[src/rtl/microwave_pkg.sv]
// Shared types and constants for the microwave keypad front end and countdown digits.
package microwave_pkg;

    typedef logic [3:0] bcd_t;

    localparam bcd_t KEY_CLEAR = 4'd10;
    localparam bcd_t KEY_START = 4'd11;
    // Largest legal tens-of-seconds digit; the mod-6 timer digit wraps here too.
    localparam bcd_t SEC_T_MAX = 4'd5;

    typedef enum logic [2:0] {
        ST_IDLE,
        ST_ENTRY,
        ST_LOAD,
        ST_START,
        ST_RUN
    } entry_state_t;

    function automatic logic is_digit(input bcd_t code);
        return code <= 4'd9;
    endfunction

endpackage

[src/rtl/key_debounce.sv]
// Level debouncer: the filtered level follows the raw input only after DEB_CYCLES
// consecutive differing samples; rise pulses for one cycle on a filtered 0->1 change.
module key_debounce #(
    parameter int DEB_CYCLES = 4
) (
    input  logic clk,
    input  logic Cn,
    input  logic raw,
    output logic level,
    output logic rise
);

    localparam int CW = (DEB_CYCLES > 1) ? $clog2(DEB_CYCLES) : 1;
    localparam logic [CW-1:0] CNT_MAX = CW'(DEB_CYCLES - 1);

    logic [CW-1:0] cnt_reg;

    always_ff @(posedge clk or negedge Cn) begin
        if (!Cn) begin
            cnt_reg <= '0;
            level   <= 1'b0;
            rise    <= 1'b0;
        end else begin
            rise <= 1'b0;
            if (raw == level) begin
                cnt_reg <= '0;
            end else if (cnt_reg == CNT_MAX) begin
                cnt_reg <= '0;
                level   <= raw;
                rise    <= raw;
            end else begin
                cnt_reg <= cnt_reg + CW'(1);
            end
        end
    end

endmodule

[src/rtl/time_entry.sv]
// Keypad time entry: shifts BCD digits into an MM:SS buffer, validates on START and
// sequences the load/start handshake of the countdown chain until it reports zero.
module time_entry #(
    parameter int DEB_CYCLES = 4
) (
    input  logic       clk,
    input  logic       Cn,
    input  logic       key_valid,
    input  logic [3:0] key,
    input  logic       running,
    output logic [3:0] min_t,
    output logic [3:0] min_u,
    output logic [3:0] sec_t,
    output logic [3:0] sec_u,
    output logic       load,
    output logic       start,
    output logic       abort,
    output logic       busy,
    output logic       err
);

    import microwave_pkg::*;

    entry_state_t state_reg;
    logic [2:0]   cnt_reg;
    logic         run_q1_reg;
    logic         run_q2_reg;
    logic         key_level;
    logic         key_rise;
    logic         key_press;
    logic         run_fall;
    logic         in_busy;
    logic         abort_now;
    logic         buf_zero;

    key_debounce #(
        .DEB_CYCLES(DEB_CYCLES)
    ) u_debounce (
        .clk  (clk),
        .Cn   (Cn),
        .raw  (key_valid),
        .level(key_level),
        .rise (key_rise)
    );

    assign key_press = key_rise & key_level;
    assign run_fall  = run_q2_reg & ~run_q1_reg;
    assign in_busy   = (state_reg == ST_LOAD) || (state_reg == ST_START) || (state_reg == ST_RUN);
    assign abort_now = in_busy && key_press && (key == KEY_CLEAR);
    assign buf_zero  = ({min_t, min_u, sec_t, sec_u} == 16'h0000);

    always_ff @(posedge clk or negedge Cn) begin
        if (!Cn) begin
            state_reg  <= ST_IDLE;
            cnt_reg    <= 3'd0;
            run_q1_reg <= 1'b0;
            run_q2_reg <= 1'b0;
            {min_t, min_u, sec_t, sec_u} <= 16'h0000;
            load  <= 1'b0;
            start <= 1'b0;
            abort <= 1'b0;
            busy  <= 1'b0;
            err   <= 1'b0;
        end else begin
            load  <= 1'b0;
            start <= 1'b0;
            abort <= 1'b0;
            err   <= 1'b0;
            run_q1_reg <= running;
            run_q2_reg <= run_q1_reg;

            if (abort_now) begin
                {min_t, min_u, sec_t, sec_u} <= 16'h0000;
                cnt_reg   <= 3'd0;
                abort     <= 1'b1;
                busy      <= 1'b0;
                state_reg <= ST_IDLE;
            end else begin
                case (state_reg)
                    ST_IDLE: begin
                        if (key_press) begin
                            if (is_digit(key)) begin
                                {min_t, min_u, sec_t, sec_u} <= {min_u, sec_t, sec_u, key};
                                cnt_reg   <= 3'd1;
                                state_reg <= ST_ENTRY;
                            end else if (key != KEY_CLEAR) begin
                                err <= 1'b1;
                            end
                        end
                    end
                    ST_ENTRY: begin
                        if (key_press) begin
                            if (key == KEY_CLEAR) begin
                                {min_t, min_u, sec_t, sec_u} <= 16'h0000;
                                cnt_reg   <= 3'd0;
                                state_reg <= ST_IDLE;
                            end else if (key == KEY_START) begin
                                if (sec_t > SEC_T_MAX || buf_zero) begin
                                    err <= 1'b1;
                                end else begin
                                    load      <= 1'b1;
                                    busy      <= 1'b1;
                                    state_reg <= ST_LOAD;
                                end
                            end else if (is_digit(key) && cnt_reg != 3'd4) begin
                                {min_t, min_u, sec_t, sec_u} <= {min_u, sec_t, sec_u, key};
                                cnt_reg <= cnt_reg + 3'd1;
                            end else begin
                                err <= 1'b1;
                            end
                        end
                    end
                    ST_LOAD: begin
                        start     <= 1'b1;
                        state_reg <= ST_START;
                        err       <= key_press;
                    end
                    ST_START: begin
                        state_reg <= ST_RUN;
                        err       <= key_press;
                    end
                    ST_RUN: begin
                        // Chain reached zero: return silently, the timer clears itself.
                        if (run_fall) begin
                            {min_t, min_u, sec_t, sec_u} <= 16'h0000;
                            cnt_reg   <= 3'd0;
                            busy      <= 1'b0;
                            state_reg <= ST_IDLE;
                        end
                        err <= key_press;
                    end
                    default: begin
                        state_reg <= ST_IDLE;
                        busy      <= 1'b0;
                    end
                endcase
            end
        end
    end

endmodule

[config.mk]
export PLATFORM = asap7
export DESIGN_NAME = time_entry
export DESIGN_NICKNAME = d
export VERILOG_FILES = /design/src/rtl/microwave_pkg.sv /design/src/rtl/key_debounce.sv /design/src/rtl/time_entry.sv
export SDC_FILE = /design/constraint.sdc
export NUM_CORES = 1
export LEC_CHECK = 0
export BUFFER_PORTS_ARGS = -buffer_cell BUFx3_ASAP7_75t_R
export CAP_MARGIN = 10
export CORE_MARGIN = 1.2
export CORE_UTILIZATION = 45
export CORNER = TC
export DETAILED_ROUTE_END_ITERATION = 10
export PLACE_DENSITY = 0.75
export RECOVER_POWER = 25
export SYNTH_ARGS = -nofsm -noshare
export SYNTH_HDL_FRONTEND = slang
export SYNTH_HIERARCHICAL = 1
export SYNTH_MINIMUM_KEEP_SIZE = 0
export SYNTH_SLANG_ARGS = --single-unit
[constraint.sdc]
# times in ps, capacitances in fF
create_clock -name clk -period 500 [get_ports clk]
set_clock_uncertainty 15 [all_clocks]
set_input_delay 50 -clock clk [delete_from_list [all_inputs] [get_ports clk]]
set_output_delay 50 -clock clk [all_outputs]
set_load 2 [all_outputs]
Word-level counts from Yosys, hierarchy flattened. Cells that the tools add are included.

Bitwise operators: 4. Add/subtract/negate cells: 2. Reduce and logical (&&, ||, !) cells: 15. Eq/ne operators: 22. Multiplexer cells: 78. $lt $le $gt $ge: 2.

Operator list (count): two-way mux 4 bit (29); case mux 4 bit (3 select lines) (4); two-way mux 3 bit (13); two-way mux 1 bit (26); inequality test 3 bit (second input constant) (8); inequality test 4 bit (second input constant) (5); zero test 16 bit (1); case mux 3 bit (5 select lines) (1); AND reduction 6 bit (2); case mux 3 bit (3 select lines) (1); equality test 4 bit (second input constant) (2); AND reduction 7 bit (1); equality test 3 x 2 -> 1 bit (second input constant) (2); case mux 1 bit (3 select lines) (2); OR reduction 3 bit (2); > comparator 4 x 3 -> 1 bit (second input constant) (1); <= comparator 4 bit (second input constant) (1); two-way mux 2 bit (2); nonzero test 4 bit (1); adder 3 x 1 -> 3 bit (second input constant) (1); equality test 3 x 1 -> 1 bit (second input constant) (1); equality test 3 bit (second input constant) (1); logical AND 1 bit (3); zero test 3 bit (1); other kinds (8) (12).

Bits in registers: 33.

Logic depth before layout (Yosys ltp). Gate-level depths: netlist (run 1).

Depth in word-level cells: 8. Depth in mapped cells: 9.

Cells and area by module. The synthesis (run 1) kept the hierarchy.

Modules (own cells, without submodules): time_entry (cells an instance 180, sequential area each 10.993 µm², area an instance 24.524 µm², instances 1); key_debounce (cells an instance 15, sequential area each 1.516 µm², area an instance 2.683 µm², instances 1).

Least setup slack after synthesis (run 1). No wires, ideal clock.

Path type: flip-flop to flip-flop. Start point: register u_debounce.level. End point: register min_u[1]. Stages on the path, launching flop included: 9. Arrival: 320.0 ps. Setup slack: 136.5 ps. Path buffers: 1. Clock period less this slack: 363.5 ps. Setup time: 28.5 ps. Required time: 456.5 ps. Cells stage by stage: DFFASRHQNx1 INVx2 NAND2x1 OR5x1 OA211x2 OR4x2 BUFx6f OR3x1 OAI21x1.

Word-level cells in the longest chain between the ends: 5. Elaborated cells on any way between the ends: 12. Classes of those cells: eq/ne (6); mux (1); bitwise (1); reduce/logical (4).

Ends and longest elaborated chain: start, declared (RTL line key_debounce.sv:9) `output logic level,`; start signal, assigned (RTL line key_debounce.sv:29) `level <= raw;`; bitwise AND 1 bit * (RTL line time_entry.sv:46) `assign key_press = key_rise & key_level;`; logical AND 1 bit (2 in series) (RTL line time_entry.sv:49) `assign abort_now = in_busy && key_press && (key == KEY_CLEAR);`; inequality test 4 bit (no line), or another cell as far along; AND reduction 7 bit (no line); end signal, assigned (RTL line time_entry.sv:83) `{min_t, min_u, sec_t, sec_u} <= {min_u, sec_t, sec_u, key};`; end signal, assigned (RTL line time_entry.sv:106) `{min_t, min_u, sec_t, sec_u} <= {min_u, sec_t, sec_u, key};`; end, declared (RTL line time_entry.sv:12) `output logic [3:0] min_u,`.

Mark *: on every way between the ends. The rest lies on a longest branch, timed or not. A chain may end at the register's enable or synchronous reset.

==> results of run 1 <==
[where the power goes]
part           leakage (nW)  internal [mW]  total (mW)  switching (mW)
Sequential             5.68          0.102       0.135          0.0329
Combinational          18.6         0.0567       0.106          0.0493
Clock                  1.13         0.0318      0.0576          0.0259
[cell type report]
type                    count  area [sq um]
fillers                   346          25.3
flip-flops and latches     33          12.5
multi-input cells         114          12.0
repair buffers             33          2.81
inverters                  38          1.72
well taps                  56          1.63
tie cells                  33          1.44
clock buffers               8         0.919
[cell usage after synthesis]
cell	number
AND2x2	5
AND2x4	2
AND3x1	11
AND3x2	1
AND4x1	7
AND5x1	2
AO211x2	2
AO21x1	10
AO22x1	1
AO31x2	1
AO32x1	2
BUFx2	3
BUFx3	1
BUFx4f	1
BUFx6f	3
DFFASRHQNx1	33
INVx1	35
INVx2	2
INVx3	1
NAND2x1	9
NAND3x1	2
NOR2x1	4
OA211x2	3
OA21x2	10
OA31x2	1
OAI21x1	16
OR2x2	4
OR3x1	16
OR4x1	1
OR4x2	1
OR5x1	1
TIEHIx1	2
XNOR2x1	1
XOR2x1	1
[worst paths after layout]
check	startpoint	end	slack [ps]	cells past startpoint
hold / removal	running	run_q1_reg$_DFF_PN0_	13	3
max in group asynchronous	Cn	sec_u[2]$_DFFE_PN0P_	419	2
setup reg to reg	state_reg[2]$_DFFE_PN0P_	cnt_reg[2]$_DFFE_PN0P_	111	6
min in group asynchronous	Cn	cnt_reg[1]$_DFFE_PN0P_	20	2
setup / recovery	state_reg[2]$_DFFE_PN0P_	cnt_reg[2]$_DFFE_PN0P_	111	6
hold reg to reg	run_q1_reg$_DFF_PN0_	run_q2_reg$_DFF_PN0_	40	1
[critical path, cell delays in order, from the launching register on]
cell         delay [ps]
DFFASRHQNx1          94
NAND2x1              49
NOR2x1               36
NAND3x1              33
AND4x1               70
BUFx3                45
AO32x1               29
[routing by layer]
| metal | GRT usage, % | up-vias | share of wire (%) |
|---|---|---|---|
| M1 | - | 741 | - |
| M2 | 13.2 | 1086 | 38 |
| M3 | 11.1 | 103 | 48 |
| M4 | 2.32 | 20 | 9.4 |
| M5 | 2.66 | 0 | 4.2 |
| M6 | 0 | 0 | 0 |
| M7 | 0 | - | 0 |
[per-stage QoR]
| stage | instances | hold WS [ps] | setup WS, ps | area, sq um | total power, mW |
|---|---|---|---|---|---|
| after detailed placement | 303 | 39.4 | 117 | 31.9 | 0.244 |
| after global routing | 315 | 10.8 | 98.9 | 33.1 | 0.309 |
| after floorplan | 226 | 13.8 | 137 | 28.6 | 0.207 |
| final | 315 | 12.6 | 111 | 33.1 | 0.298 |
| after global placement | 303 | 39.1 | 123 | 31.9 | 0.242 |
| after CTS | 315 | 6.68 | 114 | 33.1 | 0.300 |
[kinds of logic after synthesis]
kind of cell | after synthesis | synth area share (%)
flip-flops | 33 | 46.0
AO/OA/AOI/OAI | 46 | 19.8
AND/OR/NAND/NOR | 66 | 23.1
XOR/XNOR | 2 | 1.29
other | 2 | 0.322
buffers and inverters | 46 | 9.49
[layout by cell type (no fill, tap or decap), types with 5 or more instances in the layout]
master	netlist	routed
DFFASRHQNx1	33	33
AO21x1	10	10
AND4x1	7	7
INVx1	35	35
OR3x1	16	16
TIEHIx1	2	33
BUFx2	3	10
BUFx3	1	28
NAND2x1	9	9
AND3x1	11	11
AND2x2	5	5
OAI21x1	16	16
OA21x2	10	10
==> flow_summary.ini, run 1 <==
[logic_synthesis]
seq_area_frac_synth_pct = 46.0
synth_area_leaders = DFFASRHQNx1 (46%), OAI21x1 (6.9%), INVx1 (5.6%)
synth_top_area_share_pct = 46.0
syn-instance-count = 195
avgSynthCellArea_sq_um = 0.140
yosys.area.top_type = DFFASRHQNx1
netlist_area_sq_um = 27.2
synth.distinct_cells = 34
yosysWarnings = 33
synth-seq-cells = 33

[die]
fp.dieH_um = 10.2
start_util_pct = 46.6
core-area_sq_um = 58.4
io_pins = 29
dieWidth_um = 10.2
dieArea_sq_um = 104
num_rows = 28

[sta]
fin_tns_setup_ps = 0
maxSlewViolCount = 0
max_freq_ghz = 2.57
fin_crit_ps = 389
worst_slew_pin_slew_ps = 143
setup_viol_count_final = 0
rsz0062_at_grt = no
fin_crit_sh_pct = 77.7
hold_violations = 0
relSlewSlack_pct = 55.4

[detailed_routing]
postRouteAntennaNets = 0
drc_errors = 0
drt-vias-per-instance = 6.19
firstDrtPassIters = 2
route.m4.wl_um = 45
wl_per_cell_um = 1.52
drt-initial-drc-count = 29
totalWireLength_um = 480
vias = 1950
m2_length_um = 182
m3_length_um = 231

[layout]
areaGrowthSynthToFinish_pct = 21.5
diodes = 0
drive_above_1_share_pct = 28.6
final_util_pct = 56.6
final_nets = 266

[placement]
place_hpwl_um = 364
port_buffers = 28
gp_congestion = 0.510

[clock_network]
cts_buffer_depth = 2
insertion_delay_ps = 52
hold_buffers = 4
cts_setup_buffers = 0
numCtsBuffers = 5
clk_pin_slew_ps = 30
htreeDepth = 2
clkSinkCount = 33
cts_root_buffer = BUFx2
cts_tree = built
ctsResizeCount = 0

[outcome]
status = completed

[global_routing]
grt_overflow = 0
grt_pass1_wl_um = 786
grt_max_degree = 34
first_global_vias = 1717
grt_usage_pct = 5.96

[power]
p_leak_nw = 25.4
vdd_ir_drop_max_uv = 1460
p_per_area_nw_per_um2 = 9030

[setup_path]
critPathRequiredTime_ps = 521
worstSetupPathType = reg2reg
cp-start-kind = register
arrival_ps = 409
worst-path-max-fanout = 10
worstSetupEndpointType = register

[job]
cap_viol_max_count = 0

[worst_hold_path]
hold_class = in2reg
Power figures use the tool's default switching activity.
==> run 2: changes to the inputs <==
--- a/config.mk
+++ b/config.mk
@@ -5,13 +5,14 @@
 export SDC_FILE = /design/constraint.sdc
 export NUM_CORES = 1
 export LEC_CHECK = 0
+export ABC_AREA = 1
 export BUFFER_PORTS_ARGS = -buffer_cell BUFx3_ASAP7_75t_R
 export CAP_MARGIN = 10
 export CORE_MARGIN = 1.2
 export CORE_UTILIZATION = 45
 export CORNER = TC
 export DETAILED_ROUTE_END_ITERATION = 10
-export PLACE_DENSITY = 0.75
+export PLACE_DENSITY = 0.76
 export RECOVER_POWER = 25
 export SYNTH_ARGS = -nofsm -noshare
 export SYNTH_HDL_FRONTEND = slang
==> constraint.sdc (replaced) <==
# times in ps, capacitances in fF
create_clock -name clk -period 350 [get_ports clk]
set_clock_uncertainty 15 [all_clocks]
set_input_delay 35 -clock clk [delete_from_list [all_inputs] [get_ports clk]]
set_output_delay 35 -clock clk [all_outputs]
set_load 2 [all_outputs]
==> run 2 against run 1 <==
Sequential cell count is the same. Via count up 17%. Register-to-register slack worse by 99 ps. Die area rose by 15%. Area after synthesis grew 20%. Core utilization down 0.90 points. Clock-buffer cell count shrank 1. First-iteration DRC count is 83% higher. Cell count up 23%. Critical path type unchanged. Largest power group is now combinational logic.
==> flow_summary.ini, run 2 <==
[outcome]
status = completed

[global_routing]
grt_max_degree = 34
grt_usage_pct = 6.31
grt_overflow = 0
grt_pass1_wl_um = 1000
first_global_vias = 2129

[die]
start_util_pct = 46.2
dieWidth_um = 10.9
dieArea_sq_um = 120
io_pins = 29
num_rows = 31
core-area_sq_um = 71.0
fp.dieH_um = 10.9

[sta]
hold_slack_ps = 2.46
rsz0062_at_grt = no
worst_slew_pin_slew_ps = 142
hold_violations = 0
max_freq_ghz = 2.97
fin_tns_setup_ps = 0
setup_viol_count_final = 0
maxSlewViolCount = 0
relSlewSlack_pct = 55.6
fin_crit_sh_pct = 96.3
fin_crit_ps = 337

[clock_network]
cts_tree = built
htreeDepth = 2
cts_buffer_depth = 2
clkSinkCount = 33
cts_root_buffer = BUFx2
insertion_delay_ps = 52
numCtsBuffers = 5
clk_pin_slew_ps = 33
ctsResizeCount = 0

[job]
cap_viol_max_count = 0

[logic_synthesis]
synth.distinct_cells = 27
synth-seq-cells = 33
avgSynthCellArea_sq_um = 0.134
ys.flop_type = DFFASRHQNx1
synthTopCellsByCount = INVx1 (43), OAI21x1 (43), DFFASRHQNx1 (33)
synth_area_leaders = DFFASRHQNx1 (38%), OAI21x1 (15%), NOR2x1 (6.7%)
syn-instance-count = 245
seq_area_frac_synth_pct = 38.2
yosysWarnings = 33
async_flop_share_pct = 100
yosys.area.top_type = DFFASRHQNx1
netlist_area_sq_um = 32.8
synth_top_area_share_pct = 38.2

[detailed_routing]
postRouteAntennaNets = 0
totalWireLength_um = 595
wl_per_cell_um = 1.54
vias = 2276
drt-vias-per-instance = 5.90
firstDrtPassIters = 2
drc_errors = 0
drt-initial-drc-count = 53

[setup_path]
worstSetupPathType = reg2reg
path_cells = BUFx3 > NAND3x1 > NOR2x1 > OAI21x1 > NAND2x1 > INVx2 > NAND2x2 > BUFx6f > OAI21x1
worst-path-max-fanout = 15
crit_buf_inv = 3
max_stage_delay_ps = 76
critPathSlowestCell = DFFASRHQNx1
critPathRequiredTime_ps = 368
cp-start-kind = register
worst_path_dominant_cell_family = simple AND/OR/NAND/NOR gates
worstSetupEndpointType = register
arrival_ps = 355
critPathMostFrequentCell = OAI21x1

[layout]
final_util_pct = 55.7
finalInstanceArea_sq_um = 39.6
most-common-layout-cells = INVx1 (43), OAI21x1 (43), BUFx3 (36)
layout.cells.non_filler = 386
drive_above_1_share_pct = 24.4
areaGrowthSynthToFinish_pct = 20.7
final_nets = 331
diodes = 0

[placement]
placed_area_sq_um = 38.1
gp_congestion = 0.544
dp_cells = 367
place_hpwl_um = 465
port_buffers = 28

[power]
vdd_ir_drop_max_uv = 2520
p_per_area_nw_per_um2 = 9890
p_leak_nw = 30.3

[worst_hold_path]
hold_class = in2reg
## run 2: worst min-delay path, stage by stage
cell,delay [ps]
BUFx3,18
INVx1,9
OR3x1,17
OAI21x1,10
## run 2: through the flow
stage	setup WS [ps]	power [mW]
detailed placement	3.64	0.333
global route	2.64	0.408
global placement	9.47	0.331
finish	12.9	0.391
floorplan	28.1	0.291
CTS	0.420	0.393
## run 2: worst paths after layout
kind / start / to / slack (ps) / depth (start not counted)
max: state_reg[1]$_DFFE_PN0P_ / sec_u[1]$_DFFE_PN0P_ / 13 / 9
min: key[1] / sec_u[1]$_DFFE_PN0P_ / 2 / 4
max reg2reg: state_reg[1]$_DFFE_PN0P_ / sec_u[1]$_DFFE_PN0P_ / 13 / 9
min reg2reg: run_q1_reg$_DFF_PN0_ / run_q2_reg$_DFF_PN0_ / 35 / 1
max in group asynchronous: Cn / load$_DFF_PN0_ / 268 / 3
min in group asynchronous: Cn / min_t[1]$_DFFE_PN0P_ / 20 / 3
## run 2: report_power, final
group	switching (mW)	internal, mW
Combinational	0.118	0.0806
Sequential	0.0265	0.106
Clock	0.0386	0.0215
## run 2: layout make-up
type	instances	area [sq um]
flip-flops and latches	33	12.5
tie cells	33	1.44
repair buffers	50	4.39
clock buffers	7	0.510
fillers	396	31.4
clock inverters	1	0.0875
well taps	62	1.81
multi-input cells	151	16.5
inverters	49	2.27
## run 2: routing by layer
metal	vias up	wire, um	part of all wire (%)	global-route usage (%)
M7	-	0	0	0
M6	0	0	0	0
M3	114	308	52	12.9
M4	18	46	7.7	2.05
M5	0	16	2.7	1.64
M2	1255	224	38	14.1
M1	889	-	-	-
## run 2: cells by family after synthesis
logic type,share of synthesized area [%]
AND/OR/NAND/NOR,27.0
other,0.267
AO/OA/AOI/OAI,21.9
XOR/XNOR,1.51
buffers and inverters,11.1
flip-flops,38.2
## run 2: timing repair
item / in CTS / in global routing
setup endpoints to repair: 0 / 18
hold endpoints to repair: 38 / 1
setup buffers: 0 / 2
hold buffers: 8 / 1
==> run 3: changes to the inputs <==
--- a/config.mk
+++ b/config.mk
@@ -12,7 +12,7 @@
 export CORE_UTILIZATION = 45
 export CORNER = TC
 export DETAILED_ROUTE_END_ITERATION = 10
-export PLACE_DENSITY = 0.76
+export PLACE_DENSITY = 0.74
 export RECOVER_POWER = 25
 export SYNTH_ARGS = -nofsm -noshare
 export SYNTH_HDL_FRONTEND = slang
==> constraint.sdc (replaced) <==
# times in ps, capacitances in fF
create_clock -name clk -period 387 [get_ports clk]
set_clock_uncertainty 15 [all_clocks]
set_input_delay 38.7 -clock clk [delete_from_list [all_inputs] [get_ports clk]]
set_output_delay 38.7 -clock clk [all_outputs]
set_load 2 [all_outputs]
==> run 3 against run 2 <==
Critical path depth unchanged. Clock power down 1%. Power down 11%. Critical path type unchanged. Setup slack better by 7.5 ps. Non-clock buffer count down 12. Sequential cell count unchanged. Largest power group unchanged.
==> flow_summary.ini, run 3 (same netlist as run 2, synthesis figures left out) <==
[outcome]
status = completed

[detailed_routing]
wl_per_cell_um = 1.52
drt-initial-drc-count = 30
vias = 2166
route.m4.wl_um = 42
totalWireLength_um = 569
drt-vias-per-instance = 5.79
firstDrtPassIters = 3
drc_errors = 0
postRouteAntennaNets = 0
m2_length_um = 215
m3_length_um = 290

[clock_network]
cts_root_buffer = BUFx2
numCtsBuffers = 5
hold_buffers = 7
cts_setup_buffers = 0
htreeDepth = 2
cts_tree = built
cts_buffer_depth = 2
clk_pin_slew_ps = 34
insertion_delay_ps = 53
clkSinkCount = 33
ctsResizeCount = 0

[power]
vdd_ir_drop_max_uv = 2230
netSwitchingPower_uw = 163
p_int_uw = 186
clkPwrFrac_pct = 17.0
pwr-share-seq_pct = 34.5
switching_share_pct = 46.7
combPwrFrac_pct = 48.5
p_per_area_nw_per_um2 = 9070
p_leak_nw = 28.3

[sta]
fin_crit_ps = 367
relSlewSlack_pct = 55.6
worst_slew_pin_slew_ps = 142
hold_violations = 0
layout_setup_ws_ps = 20.4
maxSlewViolCount = 0
fin_tns_setup_ps = 0
fin_crit_sh_pct = 94.7
hold_slack_ps = 1.61
rsz0062_at_grt = no
max_freq_ghz = 2.73
setup_viol_count_final = 0

[job]
cap_viol_max_count = 0

[global_routing]
grt_overflow = 0
grt_max_degree = 34
grt_pass1_wl_um = 959
first_global_vias = 2064
grt_usage_pct = 6.13

[setup_path]
worstSetupEndpointType = register
critPathRequiredTime_ps = 404
worst-path-max-fanout = 15
arrival_ps = 384
cp-start-kind = register
worstSetupPathType = reg2reg

[die]
core-area_sq_um = 71.0
num_rows = 31
fp.dieH_um = 10.9
dieArea_sq_um = 120
dieWidth_um = 10.9
io_pins = 29
start_util_pct = 46.2

[placement]
gp_congestion = 0.522
place_hpwl_um = 437
place_ws_ps = 25.3
port_buffers = 28

[layout]
diodes = 0
final_nets = 319
most-common-layout-cells = INVx1 (43), OAI21x1 (43), DFFASRHQNx1 (33), TIEHIx1 (33), BUFx3 (28)
areaGrowthSynthToFinish_pct = 17.5
drive_above_1_share_pct = 21.5

[worst_hold_path]
hold_class = in2reg
-- run 3: changes by cell type in the layout (fill, tap and decap cells not counted) --
| cell | previous run | this run |
|---|---|---|
| BUFx3 | 36 | 28 |
| BUFx2 | 18 | 15 |
| BUFx6f | 3 | 1 |
| BUFx8 | 0 | 1 |
| INVx3 | 1 | 2 |
| INVx4 | 2 | 1 |
-- run 3: power groups by stage --
stage | Combinational (mW) | Clock (mW) | Sequential, mW
CTS | 0.170 | 0.0604 | 0.120
detailed placement | 0.169 | 0 | 0.123
global placement | 0.168 | 0 | 0.123
global route | 0.179 | 0.0628 | 0.122
finish | 0.169 | 0.0595 | 0.121
floorplan | 0.146 | 0 | 0.117
-- run 3: final cells by class --
class / count / area (sq um)
Fill cell: 395 / 32.5
Clock inverter: 1 / 0.0729
Inverter: 49 / 2.27
Multi-Input combinational cell: 151 / 16.5
Clock buffer: 7 / 0.612
Tap cell: 62 / 1.81
Sequential cell: 33 / 12.5
Tie cell: 33 / 1.44
Timing Repair Buffer: 38 / 3.25
-- run 3: stage by stage --
stage	power, mW	cells	cell area [sq um]	util (%)
finish	0.349	374	38.5	54.3
global route	0.364	374	38.5	54.3
CTS	0.351	374	38.5	54.3
detailed placement	0.292	359	37.3	52.6
global placement	0.291	359	37.3	52.6
floorplan	0.263	276	34.1	-
-- run 3: final timing paths --
path,slack [ps],depth (start not counted),end,from
max in group asynchronous,301,3,run_q2_reg$_DFF_PN0_,Cn
worst max-delay path,20,9,min_t[1]$_DFFE_PN0P_,state_reg[2]$_DFFE_PN0P_
worst min register to register,34,1,run_q2_reg$_DFF_PN0_,run_q1_reg$_DFF_PN0_
worst max register to register,20,9,min_t[1]$_DFFE_PN0P_,state_reg[2]$_DFFE_PN0P_
min in group asynchronous,23,3,sec_t[2]$_DFFE_PN0P_,Cn
worst min-delay path,2,4,sec_u[1]$_DFFE_PN0P_,key[1]
-- run 3: worst max-delay path, stage by stage, from the launching register on --
cell         delay (ps)
DFFASRHQNx1          87
BUFx3                36
NAND2x2              19
NOR2x1               18
AND2x2               29
INVx1                14
OAI21x1              13
AOI21x1              36
NAND2x2              52
OAI21x1              26
-- run 3: per-layer routing --
layer,vias to the layer above,share of wire [%],global-route usage (%)
M4,27,7.4,1.95
M7,-,0,0
M6,0,0,0
M2,1168,38,13.5
M5,0,3.5,2.09
M1,865,-,-
M3,106,51,12.3
